This design was run with a modified .lib file in place of the original IHP SG13G2 PDK's. Gate delays, capacitances and power were changed (see the excerpt below), so these are not the results of the original IHP SG13G2. The PDK's .lef, .gds and wire RC files are unchanged.

`src/rtl/fetch_pc_unit.sv`:
```
// Instruction-fetch stage: owns the PC, drives the instruction-memory address and
// loads the IF/ID register, honouring EX-stage redirects, hazard stalls and memory wait.
module fetch_pc_unit #(
    parameter int unsigned PC_W     = 9,
    parameter logic [31:0] RESET_PC = 32'h0000_0000,
    parameter logic [31:0] NOP      = 32'h0000_0013
) (
    input  logic            clk,
    input  logic            reset,
    input  logic            PcSel,
    input  logic [31:0]     BrPC,
    input  logic            stall,
    input  logic            imem_rdy,
    input  logic [31:0]     Instr_in,
    output logic [PC_W-1:0] Instr_Addr,
    output logic [PC_W-1:0] IfId_PC,
    output logic [31:0]     IfId_Instr,
    output logic            IfId_Valid,
    output logic            misalign,
    output logic [15:0]     redirect_cnt
);

    logic [PC_W-1:0] pc_q, pc_d;
    logic [PC_W-1:0] ifid_pc_q, ifid_pc_d;
    logic [31:0]     ifid_instr_q, ifid_instr_d;
    logic            ifid_valid_q, ifid_valid_d;
    logic            misalign_q, misalign_d;
    logic [15:0]     redirect_cnt_q, redirect_cnt_d;

    always_comb begin
        pc_d           = pc_q;
        ifid_pc_d      = ifid_pc_q;
        ifid_instr_d   = ifid_instr_q;
        ifid_valid_d   = ifid_valid_q;
        misalign_d     = 1'b0;
        redirect_cnt_d = redirect_cnt_q;

        if (PcSel) begin
            // Redirect overrides stall and memory wait; the word in flight is squashed.
            pc_d           = {BrPC[PC_W-1:2], 2'b00};
            ifid_pc_d      = pc_q;
            ifid_instr_d   = NOP;
            ifid_valid_d   = 1'b0;
            misalign_d     = (BrPC[1:0] != 2'b00) || (BrPC[31:PC_W] != '0);
            redirect_cnt_d = (redirect_cnt_q == 16'hFFFF) ? redirect_cnt_q
                                                           : redirect_cnt_q + 16'd1;
        end else if (stall) begin
            // Hold everything.
        end else if (!imem_rdy) begin
            ifid_pc_d    = pc_q;
            ifid_instr_d = NOP;
            ifid_valid_d = 1'b0;
        end else begin
            ifid_pc_d    = pc_q;
            ifid_instr_d = Instr_in;
            ifid_valid_d = 1'b1;
            pc_d         = pc_q + PC_W'(4);
        end
    end

    always_ff @(posedge clk) begin
        if (reset) begin
            pc_q           <= RESET_PC[PC_W-1:0];
            ifid_pc_q      <= '0;
            ifid_instr_q   <= NOP;
            ifid_valid_q   <= 1'b0;
            misalign_q     <= 1'b0;
            redirect_cnt_q <= 16'd0;
        end else begin
            pc_q           <= pc_d;
            ifid_pc_q      <= ifid_pc_d;
            ifid_instr_q   <= ifid_instr_d;
            ifid_valid_q   <= ifid_valid_d;
            misalign_q     <= misalign_d;
            redirect_cnt_q <= redirect_cnt_d;
        end
    end

    assign Instr_Addr   = pc_q;
    assign IfId_PC      = ifid_pc_q;
    assign IfId_Instr   = ifid_instr_q;
    assign IfId_Valid   = ifid_valid_q;
    assign misalign     = misalign_q;
    assign redirect_cnt = redirect_cnt_q;

endmodule

```
`config.mk`:
```
export PLATFORM = ihp-sg13g2
export DESIGN_NAME = fetch_pc_unit
export DESIGN_NICKNAME = d
export VERILOG_FILES = /design/src/rtl/fetch_pc_unit.sv
export SDC_FILE = /design/constraint.sdc
export NUM_CORES = 1
export LEC_CHECK = 0
export BUFFER_PORTS_ARGS = -buffer_cell sg13g2_buf_2
export CELL_PAD_IN_SITES_DETAIL_PLACEMENT = 1
export CELL_PAD_IN_SITES_GLOBAL_PLACEMENT = 1
export CORE_MARGIN = 30
export CORE_UTILIZATION = 38
export DETAILED_ROUTE_END_ITERATION = 10
export LIB_FILES = /design/modified/sg13g2_stdcell_typ_1p20V_25C.lib
export PLACE_DENSITY = 0.85
export RECOVER_POWER = 100
export SYNTH_ARGS = -nofsm -noshare
export SYNTH_HDL_FRONTEND = slang
export SYNTH_SLANG_ARGS = --single-unit
export TNS_END_PERCENT = 30
```
`constraint.sdc`:
```
create_clock -name clk -period 1.37 [get_ports clk]
set_input_delay 0.274 -clock clk [delete_from_list [all_inputs] [get_ports clk]]
set_output_delay 0.274 -clock clk [all_outputs]
set_load 0.01 [all_outputs]
```
`ihp-sg13g2_excerpts/config.mk`:
```
# Excerpt of ihp-sg13g2/config.mk
# The design's config.mk overrides what is set with ?=.
export DONT_USE_CELLS += \
sg13g2_lgcp_1 \
sg13g2_sighold \
sg13g2_slgcp_1 \
sg13g2_dfrbp_2
export IO_PLACER_V ?= Metal2
export IO_PLACER_H ?= Metal3
export MIN_ROUTING_LAYER    ?= Metal2
export MAX_ROUTING_LAYER    ?= Metal5
```
`ihp-sg13g2_excerpts/tech.lef`:
```
# Excerpt of ihp-sg13g2/lef/sg13g2_tech.lef
LAYER Metal2
  TYPE ROUTING ;
  DIRECTION VERTICAL ;
  PITCH 0.48 ;
  WIDTH 0.20 ;
END Metal2
LAYER Metal3
  TYPE ROUTING ;
  DIRECTION HORIZONTAL ;
  PITCH 0.42 ;
  WIDTH 0.20 ;
END Metal3
LAYER Metal4
  TYPE ROUTING ;
  DIRECTION VERTICAL ;
  PITCH 0.48 ;
  WIDTH 0.20 ;
END Metal4
LAYER Metal5
  TYPE ROUTING ;
  DIRECTION HORIZONTAL ;
  PITCH 0.42 ;
  WIDTH 0.20 ;
END Metal5
# Excerpt of ihp-sg13g2/lef/sg13g2_stdcell.lef
SITE CoreSite
  CLASS CORE ;
  SIZE 0.48 BY 3.78 ;
END CoreSite
```
`ihp-sg13g2_excerpts/setRC.tcl`:
```
# Excerpt of ihp-sg13g2/setRC.tcl
# Resistance in kohm and capacitance in pF, per um of wire. Final timing uses extracted values instead.
set_layer_rc -layer Metal2 -resistance 2.53519E-03 -capacitance 1.69121E-04
set_layer_rc -layer Metal3 -resistance 1.54329E-03 -capacitance 1.82832E-04
set_layer_rc -layer Metal4 -resistance 6.31424E-04 -capacitance 1.66454E-04
set_layer_rc -layer Metal5 -resistance 6.84051E-04 -capacitance 8.57431E-05
set_wire_rc -signal -resistance 2.07259E-03 -capacitance 1.73072E-04
set_wire_rc -clock -resistance 2.48603E-03 -capacitance 1.44812E-04
```
`ihp-sg13g2_excerpts/modified/cells.lib`:
```
/* Modified .lib (not the original IHP SG13G2 values) */
/* An excerpt, not the whole library; the values are the modified ones that the flow read. Cells:
   for some kinds of gate, the type with the most instances after synthesis (run 1). Some cells of
   the worst setup path after synthesis (run 1) are included. Delay tables are given for some arcs
   of that path, cut to the rows and columns near its slews and loads. Further tables are examples,
   with their first few index points only. Everything else is left out. */
/* /design/modified/sg13g2_stdcell_typ_1p20V_25C.lib (modified) */
library (sg13g2_stdcell_typ_1p20V_25C) {
  delay_model : table_lookup;
  capacitive_load_unit (1,pf);
  leakage_power_unit : "1pW";
  time_unit : "1ns";
  voltage_unit : "1V";
  nom_voltage : 1.2;
  power_lut_template (POWER_7x7ds1) {
    variable_1 : input_transition_time;
    variable_2 : total_output_net_capacitance;
  }
  lu_table_template (TIMING_DELAY_7x7ds1) {
    variable_1 : input_net_transition;
    variable_2 : total_output_net_capacitance;
  }
  power_lut_template (passive_POWER_7x1ds1) {
    variable_1 : input_transition_time;
  }
  cell (sg13g2_a22oi_1) {
    area : 10.8486;
    cell_leakage_power : 74.9871;
    pin (Y) {
      direction : "output";
      function : "!((A1*A2)+(B1*B2))";
      timing () {
        related_pin : "A1";
        timing_sense : negative_unate;
        timing_type : combinational;
        cell_rise (TIMING_DELAY_7x7ds1) {
          index_1 ("0.0186, 0.0966, 0.174");
          index_2 ("0.001, 0.0234");
          values ( \
            "0.0567791, 0.194827", \
            "0.0861294, 0.229799", \
            "0.103583, 0.258908" \
          );
        }
      }
      internal_power () {
        related_pin : "B2";
        rise_power (POWER_7x7ds1) {
          index_1 ("0.0186, 0.0966, 0.174");
          index_2 ("0.001, 0.0234, 0.039");
          values ( \
            "0.00247893, 0.00271301, 0.00270171", \
            "0.00222526, 0.0024964, 0.00255428", \
            "0.00227546, 0.00247781, 0.00246963" \
          );
        }
      }
    }
    pin (A1) {
      direction : "input";
      capacitance : 0.00294843;
    }
    pin (A2) {
      direction : "input";
      capacitance : 0.00294091;
    }
    pin (B1) {
      direction : "input";
      capacitance : 0.00288598;
    }
    pin (B2) {
      direction : "input";
      capacitance : 0.00286462;
    }
  }
  cell (sg13g2_and3_1) {
    area : 12.7008;
    cell_leakage_power : 115.863;
    pin (X) {
      direction : "output";
      function : "(A*B*C)";
    }
    pin (A) {
      direction : "input";
      capacitance : 0.00245965;
    }
    pin (B) {
      direction : "input";
      capacitance : 0.00243898;
    }
    pin (C) {
      direction : "input";
      capacitance : 0.00244681;
    }
  }
  cell (sg13g2_and4_1) {
    area : 14.5152;
    pin (X) {
      direction : "output";
      function : "(A*B*C*D)";
      timing () {
        related_pin : "D";
        timing_sense : positive_unate;
        timing_type : combinational;
        cell_rise (TIMING_DELAY_7x7ds1) {
          index_1 ("0.0966, 0.174, 0.3294");
          index_2 ("0.001, 0.0234");
          values ( \
            "0.187733, 0.28095", \
            "0.210725, 0.305113", \
            "0.246072, 0.343496" \
          );
        }
      }
    }
    pin (A) {
      direction : "input";
      capacitance : 0.00229868;
    }
    pin (B) {
      direction : "input";
      capacitance : 0.00242092;
    }
    pin (C) {
      direction : "input";
      capacitance : 0.00241645;
    }
    pin (D) {
      direction : "input";
      capacitance : 0.00242418;
    }
  }
  cell (sg13g2_buf_1) {
    area : 7.2576;
    cell_leakage_power : 110.317;
    pin (X) {
      direction : "output";
      function : "A";
      timing () {
        related_pin : "A";
        timing_sense : positive_unate;
        timing_type : combinational;
        cell_rise (TIMING_DELAY_7x7ds1) {
          index_1 ("0.0186, 0.0966, 0.174");
          index_2 ("0.001, 0.0234");
          values ( \
            "0.0641142, 0.148756", \
            "0.107037, 0.192504", \
            "0.133887, 0.220305" \
          );
        }
      }
    }
    pin (A) {
      direction : "input";
      capacitance : 0.00205968;
    }
  }
  cell (sg13g2_dfrbpq_1) {
    area : 48.9888;
    cell_leakage_power : 260.363;
    pin (Q) {
      direction : "output";
      function : "IQ";
      timing () {
        related_pin : "CLK";
        timing_sense : non_unate;
        timing_type : rising_edge;
        cell_rise (TIMING_DELAY_7x7ds1) {
          index_1 ("0.0186, 0.0966, 0.174");
          index_2 ("0.001, 0.0234, 0.039");
          values ( \
            "0.126613, 0.17946, 0.214546", \
            "0.157045, 0.210359, 0.245539", \
            "0.177837, 0.231053, 0.266224" \
          );
        }
      }
    }
    pin (CLK) {
      direction : "input";
      capacitance : 0.00188338;
      internal_power () {
        rise_power (passive_POWER_7x1ds1) {
          index_1 ("0.0186, 0.0966");
          values ( \
            "0.0100526, 0.00970106" \
          );
        }
      }
    }
    pin (D) {
      direction : "input";
      capacitance : 0.000965342;
    }
    pin (RESET_B) {
      direction : "input";
      capacitance : 0.00345893;
    }
    ff (IQ,IQN) {
      clear : "RESET_B'";
      clocked_on : "CLK";
      next_state : "D";
    }
  }
  cell (sg13g2_inv_1) {
    area : 5.4432;
    cell_leakage_power : 39.692;
    pin (Y) {
      direction : "output";
      function : "!(A)";
      timing () {
        related_pin : "A";
        timing_sense : negative_unate;
        timing_type : combinational;
        cell_rise (TIMING_DELAY_7x7ds1) {
          index_1 ("0.0186, 0.0966, 0.174");
          index_2 ("0.001, 0.0234");
          values ( \
            "0.0255002, 0.105272", \
            "0.0493934, 0.15795", \
            "0.0613295, 0.199677" \
          );
        }
      }
    }
    pin (A) {
      direction : "input";
      capacitance : 0.00249468;
    }
  }
  cell (sg13g2_mux2_1) {
    area : 18.144;
    cell_leakage_power : 204.461;
    pin (X) {
      direction : "output";
      function : "(!S*A0)+(S*A1)";
      timing () {
        related_pin : "A0";
        timing_sense : positive_unate;
        timing_type : combinational;
        cell_rise (TIMING_DELAY_7x7ds1) {
          index_1 ("0.0186, 0.0966");
          index_2 ("0.001, 0.0234");
          values ( \
            "0.068431, 0.1296", \
            "0.0991918, 0.160649" \
          );
        }
      }
    }
    pin (A0) {
      direction : "input";
      capacitance : 0.00272494;
    }
    pin (A1) {
      direction : "input";
      capacitance : 0.00282692;
    }
    pin (S) {
      direction : "input";
      capacitance : 0.0049493;
    }
  }
  cell (sg13g2_nand2_1) {
    area : 7.2576;
    cell_leakage_power : 58.4968;
    pin (Y) {
      direction : "output";
      function : "!(A*B)";
    }
    pin (A) {
      direction : "input";
      capacitance : 0.00282821;
    }
    pin (B) {
      direction : "input";
      capacitance : 0.00291856;
    }
  }
  cell (sg13g2_nand3_1) {
    area : 9.072;
    pin (Y) {
      direction : "output";
      function : "!(A*B*C)";
      timing () {
        related_pin : "C";
        timing_sense : negative_unate;
        timing_type : combinational;
        cell_fall (TIMING_DELAY_7x7ds1) {
          index_1 ("0.0186, 0.0966, 0.174");
          index_2 ("0.001, 0.0234");
          values ( \
            "0.0440063, 0.148235", \
            "0.0638275, 0.172298", \
            "0.0769145, 0.192641" \
          );
        }
      }
    }
    pin (A) {
      direction : "input";
      capacitance : 0.00282217;
    }
    pin (B) {
      direction : "input";
      capacitance : 0.0029493;
    }
    pin (C) {
      direction : "input";
      capacitance : 0.00291959;
    }
  }
  cell (sg13g2_nor2_1) {
    area : 7.2576;
    cell_leakage_power : 58.8757;
    pin (Y) {
      direction : "output";
      function : "!(A+B)";
      internal_power () {
        related_pin : "B";
        rise_power (POWER_7x7ds1) {
          index_1 ("0.0186, 0.0966, 0.174");
          index_2 ("0.001, 0.0234");
          values ( \
            "0.00227585, 0.00270153", \
            "0.00219086, 0.00244346", \
            "0.00234786, 0.00242092" \
          );
        }
      }
    }
    pin (A) {
      direction : "input";
      capacitance : 0.00297987;
    }
    pin (B) {
      direction : "input";
      capacitance : 0.00286068;
    }
  }
  cell (sg13g2_nor3_1) {
    area : 9.072;
    pin (Y) {
      direction : "output";
      function : "!(A+B+C)";
      timing () {
        related_pin : "C";
        timing_sense : negative_unate;
        timing_type : combinational;
        cell_fall (TIMING_DELAY_7x7ds1) {
          index_1 ("0.0186, 0.0966");
          index_2 ("0.001, 0.0234");
          values ( \
            "0.0264892, 0.0813708", \
            "0.05264, 0.132582" \
          );
        }
      }
    }
    pin (A) {
      direction : "input";
      capacitance : 0.00295076;
    }
    pin (B) {
      direction : "input";
      capacitance : 0.00296181;
    }
    pin (C) {
      direction : "input";
      capacitance : 0.00284078;
    }
  }
  cell (sg13g2_nor4_2) {
    area : 21.7728;
    pin (Y) {
      direction : "output";
      function : "!(A+B+C+D)";
      timing () {
        related_pin : "B";
        timing_sense : negative_unate;
        timing_type : combinational;
        cell_rise (TIMING_DELAY_7x7ds1) {
          index_1 ("0.0966, 0.174");
          index_2 ("0.001, 0.0468");
          values ( \
            "0.146267, 0.452778", \
            "0.164595, 0.476348" \
          );
        }
      }
    }
    pin (A) {
      direction : "input";
      capacitance : 0.0056437;
    }
    pin (B) {
      direction : "input";
      capacitance : 0.00560282;
    }
    pin (C) {
      direction : "input";
      capacitance : 0.00555862;
    }
    pin (D) {
      direction : "input";
      capacitance : 0.00542329;
    }
  }
  cell (sg13g2_o21ai_1) {
    area : 9.072;
    cell_leakage_power : 59.5208;
    pin (Y) {
      direction : "output";
      function : "!((A1+A2)*B1)";
      timing () {
        related_pin : "A1";
        timing_sense : negative_unate;
        timing_type : combinational;
        cell_rise (TIMING_DELAY_7x7ds1) {
          index_1 ("0.0186, 0.0966, 0.174");
          index_2 ("0.001, 0.0234");
          values ( \
            "0.0474575, 0.158775", \
            "0.0676973, 0.181783", \
            "0.0808576, 0.201473" \
          );
        }
      }
    }
    pin (A1) {
      direction : "input";
      capacitance : 0.00310183;
    }
    pin (A2) {
      direction : "input";
      capacitance : 0.00307335;
    }
    pin (B1) {
      direction : "input";
      capacitance : 0.00295286;
    }
  }
  cell (sg13g2_or3_1) {
    area : 12.7008;
    cell_leakage_power : 87.7846;
    pin (X) {
      direction : "output";
      function : "(A+B+C)";
      timing () {
        related_pin : "A";
        timing_sense : positive_unate;
        timing_type : combinational;
        cell_rise (TIMING_DELAY_7x7ds1) {
          index_1 ("0.0186, 0.0966, 0.174");
          index_2 ("0.001, 0.0234, 0.039");
          values ( \
            "0.0819866, 0.16789, 0.223402", \
            "0.133911, 0.220316, 0.275777", \
            "0.169214, 0.257005, 0.312417" \
          );
        }
      }
    }
    pin (A) {
      direction : "input";
      capacitance : 0.00249046;
    }
    pin (B) {
      direction : "input";
      capacitance : 0.00242652;
    }
    pin (C) {
      direction : "input";
      capacitance : 0.00230696;
    }
  }
  cell (sg13g2_tiehi) {
    area : 7.2576;
    cell_leakage_power : 51.6788;
    pin (L_HI) {
      direction : "output";
      function : "1";
    }
  }
  cell (sg13g2_xnor2_1) {
    area : 14.5152;
    cell_leakage_power : 91.5405;
    pin (Y) {
      direction : "output";
      function : "!(A^B)";
      timing () {
        related_pin : "A";
        timing_sense : non_unate;
        timing_type : combinational;
        cell_rise (TIMING_DELAY_7x7ds1) {
          index_1 ("0.0186, 0.0966");
          index_2 ("0.001, 0.0234, 0.039");
          values ( \
            "0.0407971, 0.139811, 0.20726", \
            "0.0614534, 0.163937, 0.231659" \
          );
        }
      }
    }
    pin (A) {
      direction : "input";
      capacitance : 0.00517205;
    }
    pin (B) {
      direction : "input";
      capacitance : 0.00468125;
    }
  }
}
```
Results with the modified .lib:
After elaboration in Yosys (flattened, before gate mapping)
Cells that the tools add are included.
{"block": "totals", "ff_bits": 68, "inputBits": 69, "output_inout_bits": 68, "word_cells": 30}
{"block": "classes", "add_sub_neg": 2, "n_eq_ne": 2, "n_mux": 7, "bitwise_logic": 3, "n_reduce_logical": 9}
{"operator": "9-bit two-way mux", "n": 5}
{"operator": "32-bit two-way mux", "n": 1}
{"operator": "23-bit nonzero test", "n": 1}
{"operator": "16-bit by 1-bit adder with 16-bit output, second input constant", "n": 1}
{"operator": "16-bit == test, second input constant", "n": 1}
{"operator": "9-bit by 3-bit adder with 9-bit output, second input constant", "n": 1}
{"operator": "2-bit AND reduction", "n": 3}
{"operator": "2-bit nonzero test", "n": 2}
{"operator": "2-bit OR reduction", "n": 2}
{"operator": "1-bit inverter", "n": 3}
{"operator": "2-bit inequality test, second input constant", "n": 1}
{"operator": "1-bit logical OR", "n": 1}
{"operator": "1-bit two-way mux", "n": 1}

Depth between registers and ports, before layout
Gate-level depths: netlist (run 1).
{"block": "depth", "depth_word": 4, "ltp_mapped": 6, "ltp_nobuf": 4}

Worst setup path after synthesis (run 1)
No wires, ideal clock.
{"block": "synth_timing", "path_kind": "input to register", "start": "input port PcSel", "end": "register redirect_cnt_q[14], in the netlist redirect_cnt[14]", "setup_time_ps": 104, "t_arrival_ps": 931, "required_ps": 1266, "path_slack_ps": 334, "stages": 4, "path_buffers": 0, "path_cell_list": "nand3_1 nor4_2 and4_1 nor3_1"}
{"block": "synth_between", "elab_chain_len": 1}
{"item": "from (decl)", "line_no": "10", "rtl": "input logic PcSel,"}
{"item": "2-bit AND reduction (no line)"}
{"item": "to (signal assigned)", "line_no": "75", "rtl": "redirect_cnt_q <= redirect_cnt_d;"}
{"item": "to (decl)", "line_no": "28", "rtl": "logic [15:0] redirect_cnt_q, redirect_cnt_d;"}
No other way between the ends.
A chain may end at the register's enable or synchronous reset.

Worst setup path after layout (run 1)
{"block": "layout_timing", "start": "register redirect_cnt_q[14], in the netlist redirect_cnt[14]", "end": "register redirect_cnt_q[10], in the netlist redirect_cnt[10]"}
{"block": "layout_between", "elab_chain_len": 3}
{"item": "16-bit == test", "line_no": "45", "rtl": "redirect_cnt_d = (redirect_cnt_q == 16'hFFFF) ? redirect_cnt_q"}
{"item": "1-bit inverter (no line)"}
{"item": "2-bit AND reduction (no line)"}
No other way between the ends.

Use of the excerpt's cells after synthesis (run 1)
{"lib_cell": "dfrbpq_1", "n": 64, "area_um2": 3135.3}
{"lib_cell": "nor2_1", "n": 39, "area_um2": 283.0}
{"lib_cell": "a22oi_1", "n": 29, "area_um2": 314.6}
{"lib_cell": "nand2_1", "n": 25, "area_um2": 181.4}
{"lib_cell": "o21ai_1", "n": 15, "area_um2": 136.1}
{"lib_cell": "buf_1", "n": 14, "area_um2": 101.6}
{"lib_cell": "nor3_1", "n": 11, "area_um2": 99.8}
{"lib_cell": "nand3_1", "n": 9, "area_um2": 81.6}
{"lib_cell": "inv_1", "n": 7, "area_um2": 38.1}
{"lib_cell": "xnor2_1", "n": 6, "area_um2": 87.1}
{"lib_cell": "and3_1", "n": 4, "area_um2": 50.8}
{"lib_cell": "or3_1", "n": 3, "area_um2": 38.1}
{"lib_cell": "nor4_2", "n": 2, "area_um2": 43.5}
{"lib_cell": "and4_1", "n": 2, "area_um2": 29.0}
{"lib_cell": "mux2_1", "n": 1, "area_um2": 18.1}
{"lib_cell": "tiehi", "n": 1, "area_um2": 7.3}
{"lib_cell": "types not in the excerpt (16)", "n": 75, "area_um2": 754.8}
{"lib_cell": "total", "n": 307, "area_um2": 5400.4}

Worst setup path after synthesis (run 1), arc by arc
No wires, ideal clock.
{"block": "synth_path_start", "path_kind": "input to register", "port_arrival_ns": 0.2740}
{"lib_cell": "nand3_1", "arc": "C to Y", "edge_in_out": "rise to fall", "in_slew_ns": 0.0000, "fanout": 5, "load_cap_pF": 0.0163, "arc_delay_ns": 0.1099}
{"lib_cell": "nor4_2", "arc": "B to Y", "edge_in_out": "fall to rise", "in_slew_ns": 0.1242, "fanout": 7, "load_cap_pF": 0.0193, "arc_delay_ns": 0.2759}
{"lib_cell": "and4_1", "arc": "D to X", "edge_in_out": "rise to rise", "in_slew_ns": 0.2484, "fanout": 1, "load_cap_pF": 0.0029, "arc_delay_ns": 0.2358}
{"lib_cell": "nor3_1", "arc": "C to Y", "edge_in_out": "rise to fall", "in_slew_ns": 0.0458, "fanout": 1, "load_cap_pF": 0.0010, "arc_delay_ns": 0.0355}
{"block": "synth_path_end", "t_arrival_ns": 0.9312, "required_ns": 1.2655, "path_slack_ns": 0.3343}

Results with the modified .lib:
==> summary.md, run 1 <==
| Metric | Value |
|---|---|
| # hold bufs at CTS | 0 |
| Hpwl dp | 13.0 mm |
| Die W | 179 um |
| Global Route Usage Sum | 6.50% |
| Vias/cell | 5.24 |
| Final Wtd Congestion | about 0.58 |
| Yosys reg bits | between 60 and 70 |
| Final Power | approximately 3.6 mW |
| Inst Count DP | around 500 |
| Period utilization | 82.3% |
| Skew final | 0.00320 ns |
| Critical Path Fanout Max | 8 |
| Core Region | between 10000 and 15000 um2 |
| # clock sinks | between 60 and 70 |
| CTS tree | built |
| Site Rows | 31 |
| Syn. warnings | 1 |
| Worst-Margin Slew | approximately 0.34 ns |
| Switching Share | 15.8% |
| Via count | ~2700 |
| Mapped Area | ~5400 um2 |
| Sequential share of power | between 60 and 70% |
| Share of the synthesized area in the top cell type | roughly three fifths |
| Iter 0 DRT Violations | between 50 and 60 |
| Failing checks | fanout limit |
| Hold Crit Class | in -> reg |
| Global route overflow | 0 |
| Final setup viols | 0 |
| Largest net degree at the start of global routing | 17 |
| Worst Hold Margin | 0.0354 ns |
| Starting Density | between 30% and 40% |
| Mux share of post-synthesis cell area | less than 1% |
| Slew Limit Fails | 0 |
| CTS Root Cell | buf_4 |
| XOR/XNOR Fraction of Synth Area | under 10% |
| Syn Area/Cell | ~18 um2 |
| Commonest cells after routing, fill and taps aside | buf_1 (90), buf_2 (66), dfrbpq_1 (64), tiehi (64), nor2_1 (39) |
| Worst VDD drop | between 10 and 15 mV |
| Slew Limit Headroom | between 80% and 90% |
| Final setup TNS | 0 ns |
| Inserted Diodes | 0 |
| Tap cells | 0 |
| Critical Path RT | approximately 1.7 ns |
| Post-CTS setup buffers | 0 |
| Comb pwr share | under 10% |
| Worst setup EP type | register |
| Area share of and/or/nand/nor cells after synthesis | between 20% and 30% |
| Final instance area | between 7000 and 8000 um2 |
| RSZ-0062 raised after global routing | false |
| Fmax | between 800 and 900 MHz |
| Max-fanout violation count | 1 |
| Num CTS Buffers | 17 |
| Area after DPL | about 7100 um2 |
| NumNets Final | roughly 600 |
| Power Density | slightly below 500 nW/um2 |
| Status | complete, but fails checks |
| Vias in the first global route | roughly 3000 |
| Wire per inst | 29.1 um |
| Die height | around 180 um |
| Fin. Hold Viols | 0 |
| Ports | approximately 140 |
| Total of max-cap violations | 0 |
| Net Sw Power | 0.575 mW |
| Worst skew pair latency | approximately 0.42 ns |
| # DRC | 0 |
| Post-cts gate resize count | 0 |
| H-Tree Depth | 4 |
| Seq/Total Area, Yosys | 58.1% |
| Synth area leaders | dfrbpq_1 (58%), a22oi_1 (5.8%), nor2_1 (5.2%) |
| CTS clk-pin slew, worst paths | about 0.040 ns |
| Compound-gate portion of the synthesized area | a little over an eighth |
| Critical path arrival | roughly 1.4 ns |
| Initial antenna violation count | 0 |
| Area Overhead vs Synth | 35.8% |
| Largest family of logic cells by synthesized area | simple AND/OR/NAND/NOR gates |
| Cell Int Power | a little over 3 mW |
| Final std cells w/o fill | between 500 and 600 |
| Routed WL | approximately 15 mm |
| Pre-antenna DRT Iters | 4 |
| Post-synth top area cell | dfrbpq_1 |
| Crit Path Category | reg -> reg |
| Crit path launch type | register |
| Commonest non-fill, non-tap cell in the layout | buf_1 |
| Minimum clock period | 1.13 ns |
| Leakage power | about 330 nW |
| Mapped Cells | 307 |
| Post-synthesis cell type count | 32 |
| Global-route wire length before repair | approximately 22 mm |
| Clk buf depth | 2 |
| I/O Buffers | 132 |
| Fraction of final layout cells sized beyond drive strength 1 | 16.4% |
| Die area | roughly 32000 um2 |
| Clock share of power | between 20% and 30% |
| Final ANT Viol Nets | 0 |
-- critical path: stages, from the launching register on --
cell and delay, ns:
dfrbpq_1 0.19, nand4_1 0.24, nor3_2 0.31, or3_1 0.21, a21oi_1 0.07
-- kinds of logic (layout without fill, tap and decap cells) --
family / after synthesis / count (layout)
AO/OA/AOI/OAI: 75 / 75
buffers and inverters: 29 / 180
XOR/XNOR: 7 / 7
AND/OR/NAND/NOR: 129 / 129
other: 2 / 68
flip-flops: 64 / 64
multiplexers: 1 / 1
-- cells in the mapped netlist, drive strengths merged --
cell	instances
and2	4
a21oi	29
or4	2
xnor2	6
nand2	25
nand2b	1
a21o	1
and3	4
tielo	1
dfrbpq	64
or2	2
tiehi	1
a22oi	29
xor2	1
nand4	8
inv	7
nor2	39
a221oi	1
nor4	8
nand3b	1
mux2	1
nand3	9
nor3	12
o21ai	15
or3	3
buf	22
nor2b	9
and4	2
-- sequential cells by signal, indices dropped and copies added (netlist names) --
name          cells
IfId_Instr       32
IfId_PC           7
IfId_Valid        1
Instr_Addr        7
misalign          1
redirect_cnt     16
-- per-layer routing --
layer / track usage, % / up-vias / routed length, um
Metal1: - / 1506 / -
Metal2: 17.5 / 1220 / 9030
Metal3: 9.40 / 22 / 6120
Metal4: 0 / 0 / 96
Metal5: 0 / - / 0
-- final timing paths --
kind | slack [ns] | from | cells after the start | end
min reg2reg | 0.24 | IfId_PC[6]$_SDFFE_PP0P_ | 2 | IfId_PC[6]$_SDFFE_PP0P_
max reg2reg | 0.24 | redirect_cnt[14]$_SDFFE_PP0P_ | 4 | redirect_cnt[10]$_SDFFE_PP0P_
min | 0.04 | BrPC[4] | 3 | Instr_Addr[4]$_SDFFE_PP0P_
max | 0.24 | redirect_cnt[14]$_SDFFE_PP0P_ | 4 | redirect_cnt[10]$_SDFFE_PP0P_
-- power groups by stage --
| stage | combinational [mW] | sequential (mW) | clock, mW |
|---|---|---|---|
| 2_1_floorplan | 0.0997 | 2.39 | 0 |
| 3_3_place_gp | 0.221 | 2.38 | 0 |
| 3_5_place_dp | 0.229 | 2.39 | 0 |
| 4_1_cts | 0.230 | 2.36 | 1.09 |
| 5_1_grt | 0.250 | 2.36 | 1.16 |
| 6_report | 0.219 | 2.36 | 1.05 |
-- stage by stage --
step                setup slack, ns  utilization, %
floorplan                     0.334               -
global placement              0.117            51.1
detailed placement           0.0812            51.1
CTS                           0.257            53.9
global route                  0.136            52.8
finish                        0.242            52.8
-- final cells by class --
class | count | area, um2
clock buffers | 17 | 392
fillers | 1005 | 6560
inverters | 7 | 38.1
multi-input cells | 212 | 2020
flip-flops and latches | 64 | 3140
tie cells | 68 | 494
repair buffers | 156 | 1250
Note: power is estimated with default switching activity, not from simulation.
==> run 2: changes to the inputs <==
CORE_UTILIZATION = 34   (was 38)
PLACE_DENSITY = 0.8   (was 0.85)
clock period = 1 ns   (was 1.37 ns; I/O delays follow)
Results with the modified .lib:
==> summary.md, run 2 (synthesized netlist as in run 1, its figures left out) <==
| Metric | Value |
|---|---|
| Worst Hold Margin | 0.0485 ns |
| Die height | 186 um |
| Leakage power | 377 nW |
| Final Power | 5.13 mW |
| Crit Path Category | reg -> reg |
| Failing checks | fanout limit, setup timing |
| H-Tree Depth | 4 |
| Slew Limit Headroom | roughly 90% |
| Fin. Hold Viols | 0 |
| Worst path bufs/invs | 2 |
| Area after DPL | about 7400 um2 |
| Initial antenna violation count | 0 |
| Period utilization | 109% |
| Final std cells w/o fill | 606 |
| Final Wtd Congestion | approximately 0.56 |
| Routed WL | 18.3 mm |
| CP cell instances | nand3_1 > buf_1 > nor4_2 > buf_2 > nor2_2 > mux2_1 |
| Commonest cells after routing, fill and taps aside | buf_2 (91), buf_1 (82), tiehi (64), dfrbpq_1 (51), buf_8 (42) |
| Vias in the first global route | roughly 3400 |
| Critical Path RT | approximately 1.3 ns |
| Area Overhead vs Synth | 62.9% |
| Skew final | approximately 0.0035 ns |
| Final instance area | 8800 um2 |
| Status | complete, but fails checks |
| Num CTS Buffers | 17 |
| Metal3 WL | about 6.7 mm |
| Worst setup EP type | register |
| Total of max-cap violations | 0 |
| NumNets Final | about 680 |
| Global route overflow | 0 |
| Pre-antenna DRT Iters | 4 |
| Via count | 3211 |
| Largest net degree at the start of global routing | 17 |
| Max-fanout violation count | 1 |
| Wire length on Metal4 | 364 um |
| Die W | 186 um |
| Hpwl dp | 13.6 mm |
| Core Region | between 15000 and 20000 um2 |
| Hold Crit Class | in -> reg |
| CTS tree | built |
| Worst-Margin Slew | about 0.27 ns |
| Fmax | slightly above 900 MHz |
| DR top layer | Metal4 |
| Power Density | slightly below 600 nW/um2 |
| Post-layout util | a little under three fifths |
| Slew Limit Fails | 0 |
| # DRC | 0 |
| Crit path launch type | register |
| RSZ-0062 raised after global routing | true |
| Ports | 137 |
| Final setup viols | 14 |
| # clock sinks | 64 |
| Worst path max stage delay | about 0.19 ns |
| Max reg flops | 32 |
| Clk buf depth | 2 |
| CP delay by family, top | simple AND/OR/NAND/NOR gates |
| Critical path arrival | roughly 1.4 ns |
| Fraction of final layout cells sized beyond drive strength 1 | about a quarter |
| Commonest non-fill, non-tap cell in the layout | buf_2 |
| Iter 0 DRT Violations | around 190 |
| CTS Root Cell | buf_4 |
| Metal2 wire length | approximately 11 mm |
| Vias/cell | ~5.3 |
| Wire per inst | around 30 um |
| Inst Count DP | 537 |
| Final ANT Viol Nets | 0 |
| CTS clk-pin slew, worst paths | 0.04 ns |
| Site Rows | 33 |
| Starting Density | around 34% |
| Tap cells | 0 |
| Minimum clock period | between 1 and 1.5 ns |
| Fillers | 1081 |
| Inserted Diodes | 0 |
| Critical Path Fanout Max | 5 |
| Die area | 34600 um2 |
| Global-route wire length before repair | 26.0 mm |
| Setup ws final | -0.0865 ns |
| Global Route Usage Sum | under 10% |
| Worst skew pair latency | about 0.42 ns |
| CP max-delay cell | buf_2 |
| I/O Buffers | approximately 130 |
| Worst VDD drop | just under 8 mV |
-- run 2: path summary, 6_finish.rpt --
check                                     from                           end  slack (ns)  cells after the start
hold / removal                           reset    IfId_Instr[1]$_SDFFE_PP1N_        0.05                      3
setup reg to reg  redirect_cnt[4]$_SDFFE_PP0P_  redirect_cnt[2]$_SDFFE_PP0P_       -0.09                      6
setup / recovery  redirect_cnt[4]$_SDFFE_PP0P_  redirect_cnt[2]$_SDFFE_PP0P_       -0.09                      6
hold reg to reg        IfId_PC[2]$_SDFFE_PP0P_       IfId_PC[2]$_SDFFE_PP0P_        0.24                      2
-- run 2: worst register-to-register path: stages, from the launching register on --
cell and delay, ns:
dfrbpq_2 0.15, nand3_1 0.14, buf_1 0.15, nor4_2 0.18, buf_2 0.19, nor2_2 0.06
mux2_1 0.13
-- run 2: where the power goes --
part	internal, mW	switching, mW
Combinational	0.209	0.215
Clock	0.872	0.596
Sequential	3.20	0.0359
-- run 2: what timing repair did --
item,CTS,global route
setup endpoints to repair,25,37
setup buffers,3,10
hold buffers,39,0
pin swaps,6,12
hold endpoints to repair,39,0
resized for setup,16,45
-- run 2: per-stage QoR --
step | setup TNS (ns) | setup slack (ns)
2_1_floorplan | 0 | 0.0240
3_3_place_gp | -2.14 | -0.121
3_5_place_dp | -4.26 | -0.170
4_1_cts | -1.14 | -0.0914
5_1_grt | -2.61 | -0.209
6_report | -0.671 | -0.0865
-- run 2: layout make-up --
| type | instances | area [um2] | share of cell area [%] |
|---|---|---|---|
| clock buffers | 17 | 392 | 4.45 |
| inverters | 7 | 38.1 | 0.433 |
| multi-input cells | 212 | 2040 | 23.2 |
| flip-flops and latches | 64 | 3160 | 35.9 |
| tie cells | 68 | 494 | 5.61 |
| repair buffers | 238 | 2670 | 30.4 |
-- run 2: routing by layer --
layer | up-vias | global-route usage [%]
Metal3 | 53 | 9.44
Metal2 | 1482 | 19.5
Metal1 | 1676 | -
Metal5 | - | 0
Metal4 | 0 | 0.0518
==> run 3: changes to the inputs <==
MAX_ROUTING_LAYER = Metal4   (was default)
Results with the modified .lib:
==> summary.md, run 3 (synthesized netlist as in run 1, its figures left out) <==
| Metric | Value |
|---|---|
| FF-to-FF Start | redirect_cnt[4]$_SDFFE_PP0P_ |
| H-Tree Depth | 4 |
| Largest net degree at the start of global routing | 17 |
| RSZ-0062 raised after global routing | true |
| Hold Crit Class | in -> reg |
| Vias in the first global route | roughly 3400 |
| CTS Root Cell | buf_4 |
| CTS tree | built |
| Fin. Hold Viols | 0 |
| Fraction of final layout cells sized beyond drive strength 1 | roughly a quarter |
| Core Region | ~16000 um2 |
| Ports | 137 |
| Starting Density | about 34% |
| Total of max-cap violations | 0 |
| Hpwl dp | 13.6 mm |
| I/O Buffers | 132 |
| Die height | roughly 190 um |
| Power Density | 586 nW/um2 |
| Crit Path Category | reg -> reg |
| Die W | ~190 um |
| Inserted Diodes | 0 |
| Max-fanout violation count | 1 |
| Period utilization | 115% |
| Minimum clock period | between 1 and 1.5 ns |
| Metal2 usage | approximately 20% |
| Worst-Margin Slew | roughly 0.26 ns |
| Global Route Usage Sum | 9.64% |
| # clock sinks | between 60 and 70 |
| Critical Path Fanout Max | 5 |
| Initial antenna violation count | 0 |
| Fmax | 866 MHz |
| Final Power | 5.15 mW |
| Pre-antenna DRT Iters | 4 |
| Setup ws final | -0.155 ns |
| Status | complete, but fails checks |
| Wire per inst | a little over 30 um |
| Final setup viols | 16 |
| Worst skew pair latency | between 0.4 and 0.5 ns |
| Global route overflow | 0 |
| Worst setup EP type | register |
| Critical path arrival | 1.45 ns |
| Leakage power | approximately 380 nW |
| Crit path launch type | register |
| Global-route wire length before repair | around 26 mm |
| Hold path startpoint | reset |
| Num CTS Buffers | 17 |
| Max reg flops | 32 |
| Skew final | a little over 0.005 ns |
| NumNets Final | between 600 and 700 |
| Commonest cells after routing, fill and taps aside | buf_2 (92), buf_1 (82), tiehi (64), dfrbpq_1 (50), buf_8 (41) |
| Metal3 Use GR | about a tenth |
| Commonest non-fill, non-tap cell in the layout | buf_2 |
| Vias/cell | 5.35 |
| Critical Path RT | 1.29 ns |
| Failing checks | fanout limit, setup timing |
| Flop2flop setup slack | -0.15 ns |
| Slew Limit Fails | 0 |
| Worst VDD drop | between 8 and 9 mV |
| Final ANT Viol Nets | 0 |
| Metal4 GRT Util | less than 1% |
| Worst Setup SP | redirect_cnt[4]$_SDFFE_PP0P_ |
| Tap cells | 0 |
| Final setup TNS | -0.915 ns |
| # DRC | 0 |
| Via count | roughly 3200 |
| Slew Limit Headroom | 89.7% |
| Site Rows | 33 |
| Final Wtd Congestion | approximately 0.7 |
| Iter 0 DRT Violations | 190 |
| CTS clk-pin slew, worst paths | approximately 0.040 ns |
| Die area | roughly 35000 um2 |
| Routed WL | around 19 mm |
| Area Overhead vs Synth | 62.6% |
| Clk buf depth | 2 |
| GRT Max-Usage Layer | Metal2 |
## run 3: critical path, stage by stage (launching register included)
cell and delay (ns):
dfrbpq_2 0.15, nand3_1 0.14, buf_1 0.16, nor4_2 0.15, buf_2 0.19, a21oi_1 0.08
nor3_1 0.16
## run 3: repair_timing
action | 4_1_cts | 5_1_grt
gates resized for setup | 16 | 46
pin swaps | 6 | 12
setup buffers | 3 | 10
hold buffers | 39 | 0
hold endpoints to repair | 39 | 0
endpoints found under the setup margin | 25 | 37
## run 3: report_power, final
part | switching, mW | internal (mW) | total [mW]
logic | 0.215 | 0.209 | 0.424
clock network | 0.609 | 0.872 | 1.48
registers | 0.0357 | 3.20 | 3.24
## run 3: through the flow
step	hold slack, ns	utilization (%)	worst slack (ns)	cell area [um2]	std cells
2_1_floorplan	0.243	-	0.0240	5880	373
3_3_place_gp	0.232	47.0	-0.121	7380	537
3_5_place_dp	0.234	47.0	-0.170	7380	537
4_1_cts	0.0110	54.6	-0.0914	8570	596
5_1_grt	0.0260	56.0	-0.240	8790	606
6_report	0.0504	56.0	-0.155	8790	606
## run 3: worst paths after layout
kind,to,cells after the start
setup / recovery,redirect_cnt[14]$_SDFFE_PP0P_,6
hold / removal,IfId_Instr[4]$_SDFFE_PP1N_,3
setup reg to reg,redirect_cnt[14]$_SDFFE_PP0P_,6
hold reg to reg,IfId_PC[2]$_SDFFE_PP0P_,2
## run 3: area by class of cell
type / count / area (um2)
fill: 1074 / 6900
sequential: 64 / 3160
inverter: 7 / 38.1
timing repair buffer: 238 / 2660
multi-input combinational: 212 / 2040
tie: 68 / 494
clock buffer: 17 / 392
## run 3: routing by layer
| metal | share of wire [%] | routed length, um |
|---|---|---|
| Metal3 | 36 | 6730 |
| Metal2 | 62 | 11500 |
| Metal5 | 0 | 0 |
| Metal4 | 2.2 | 403 |
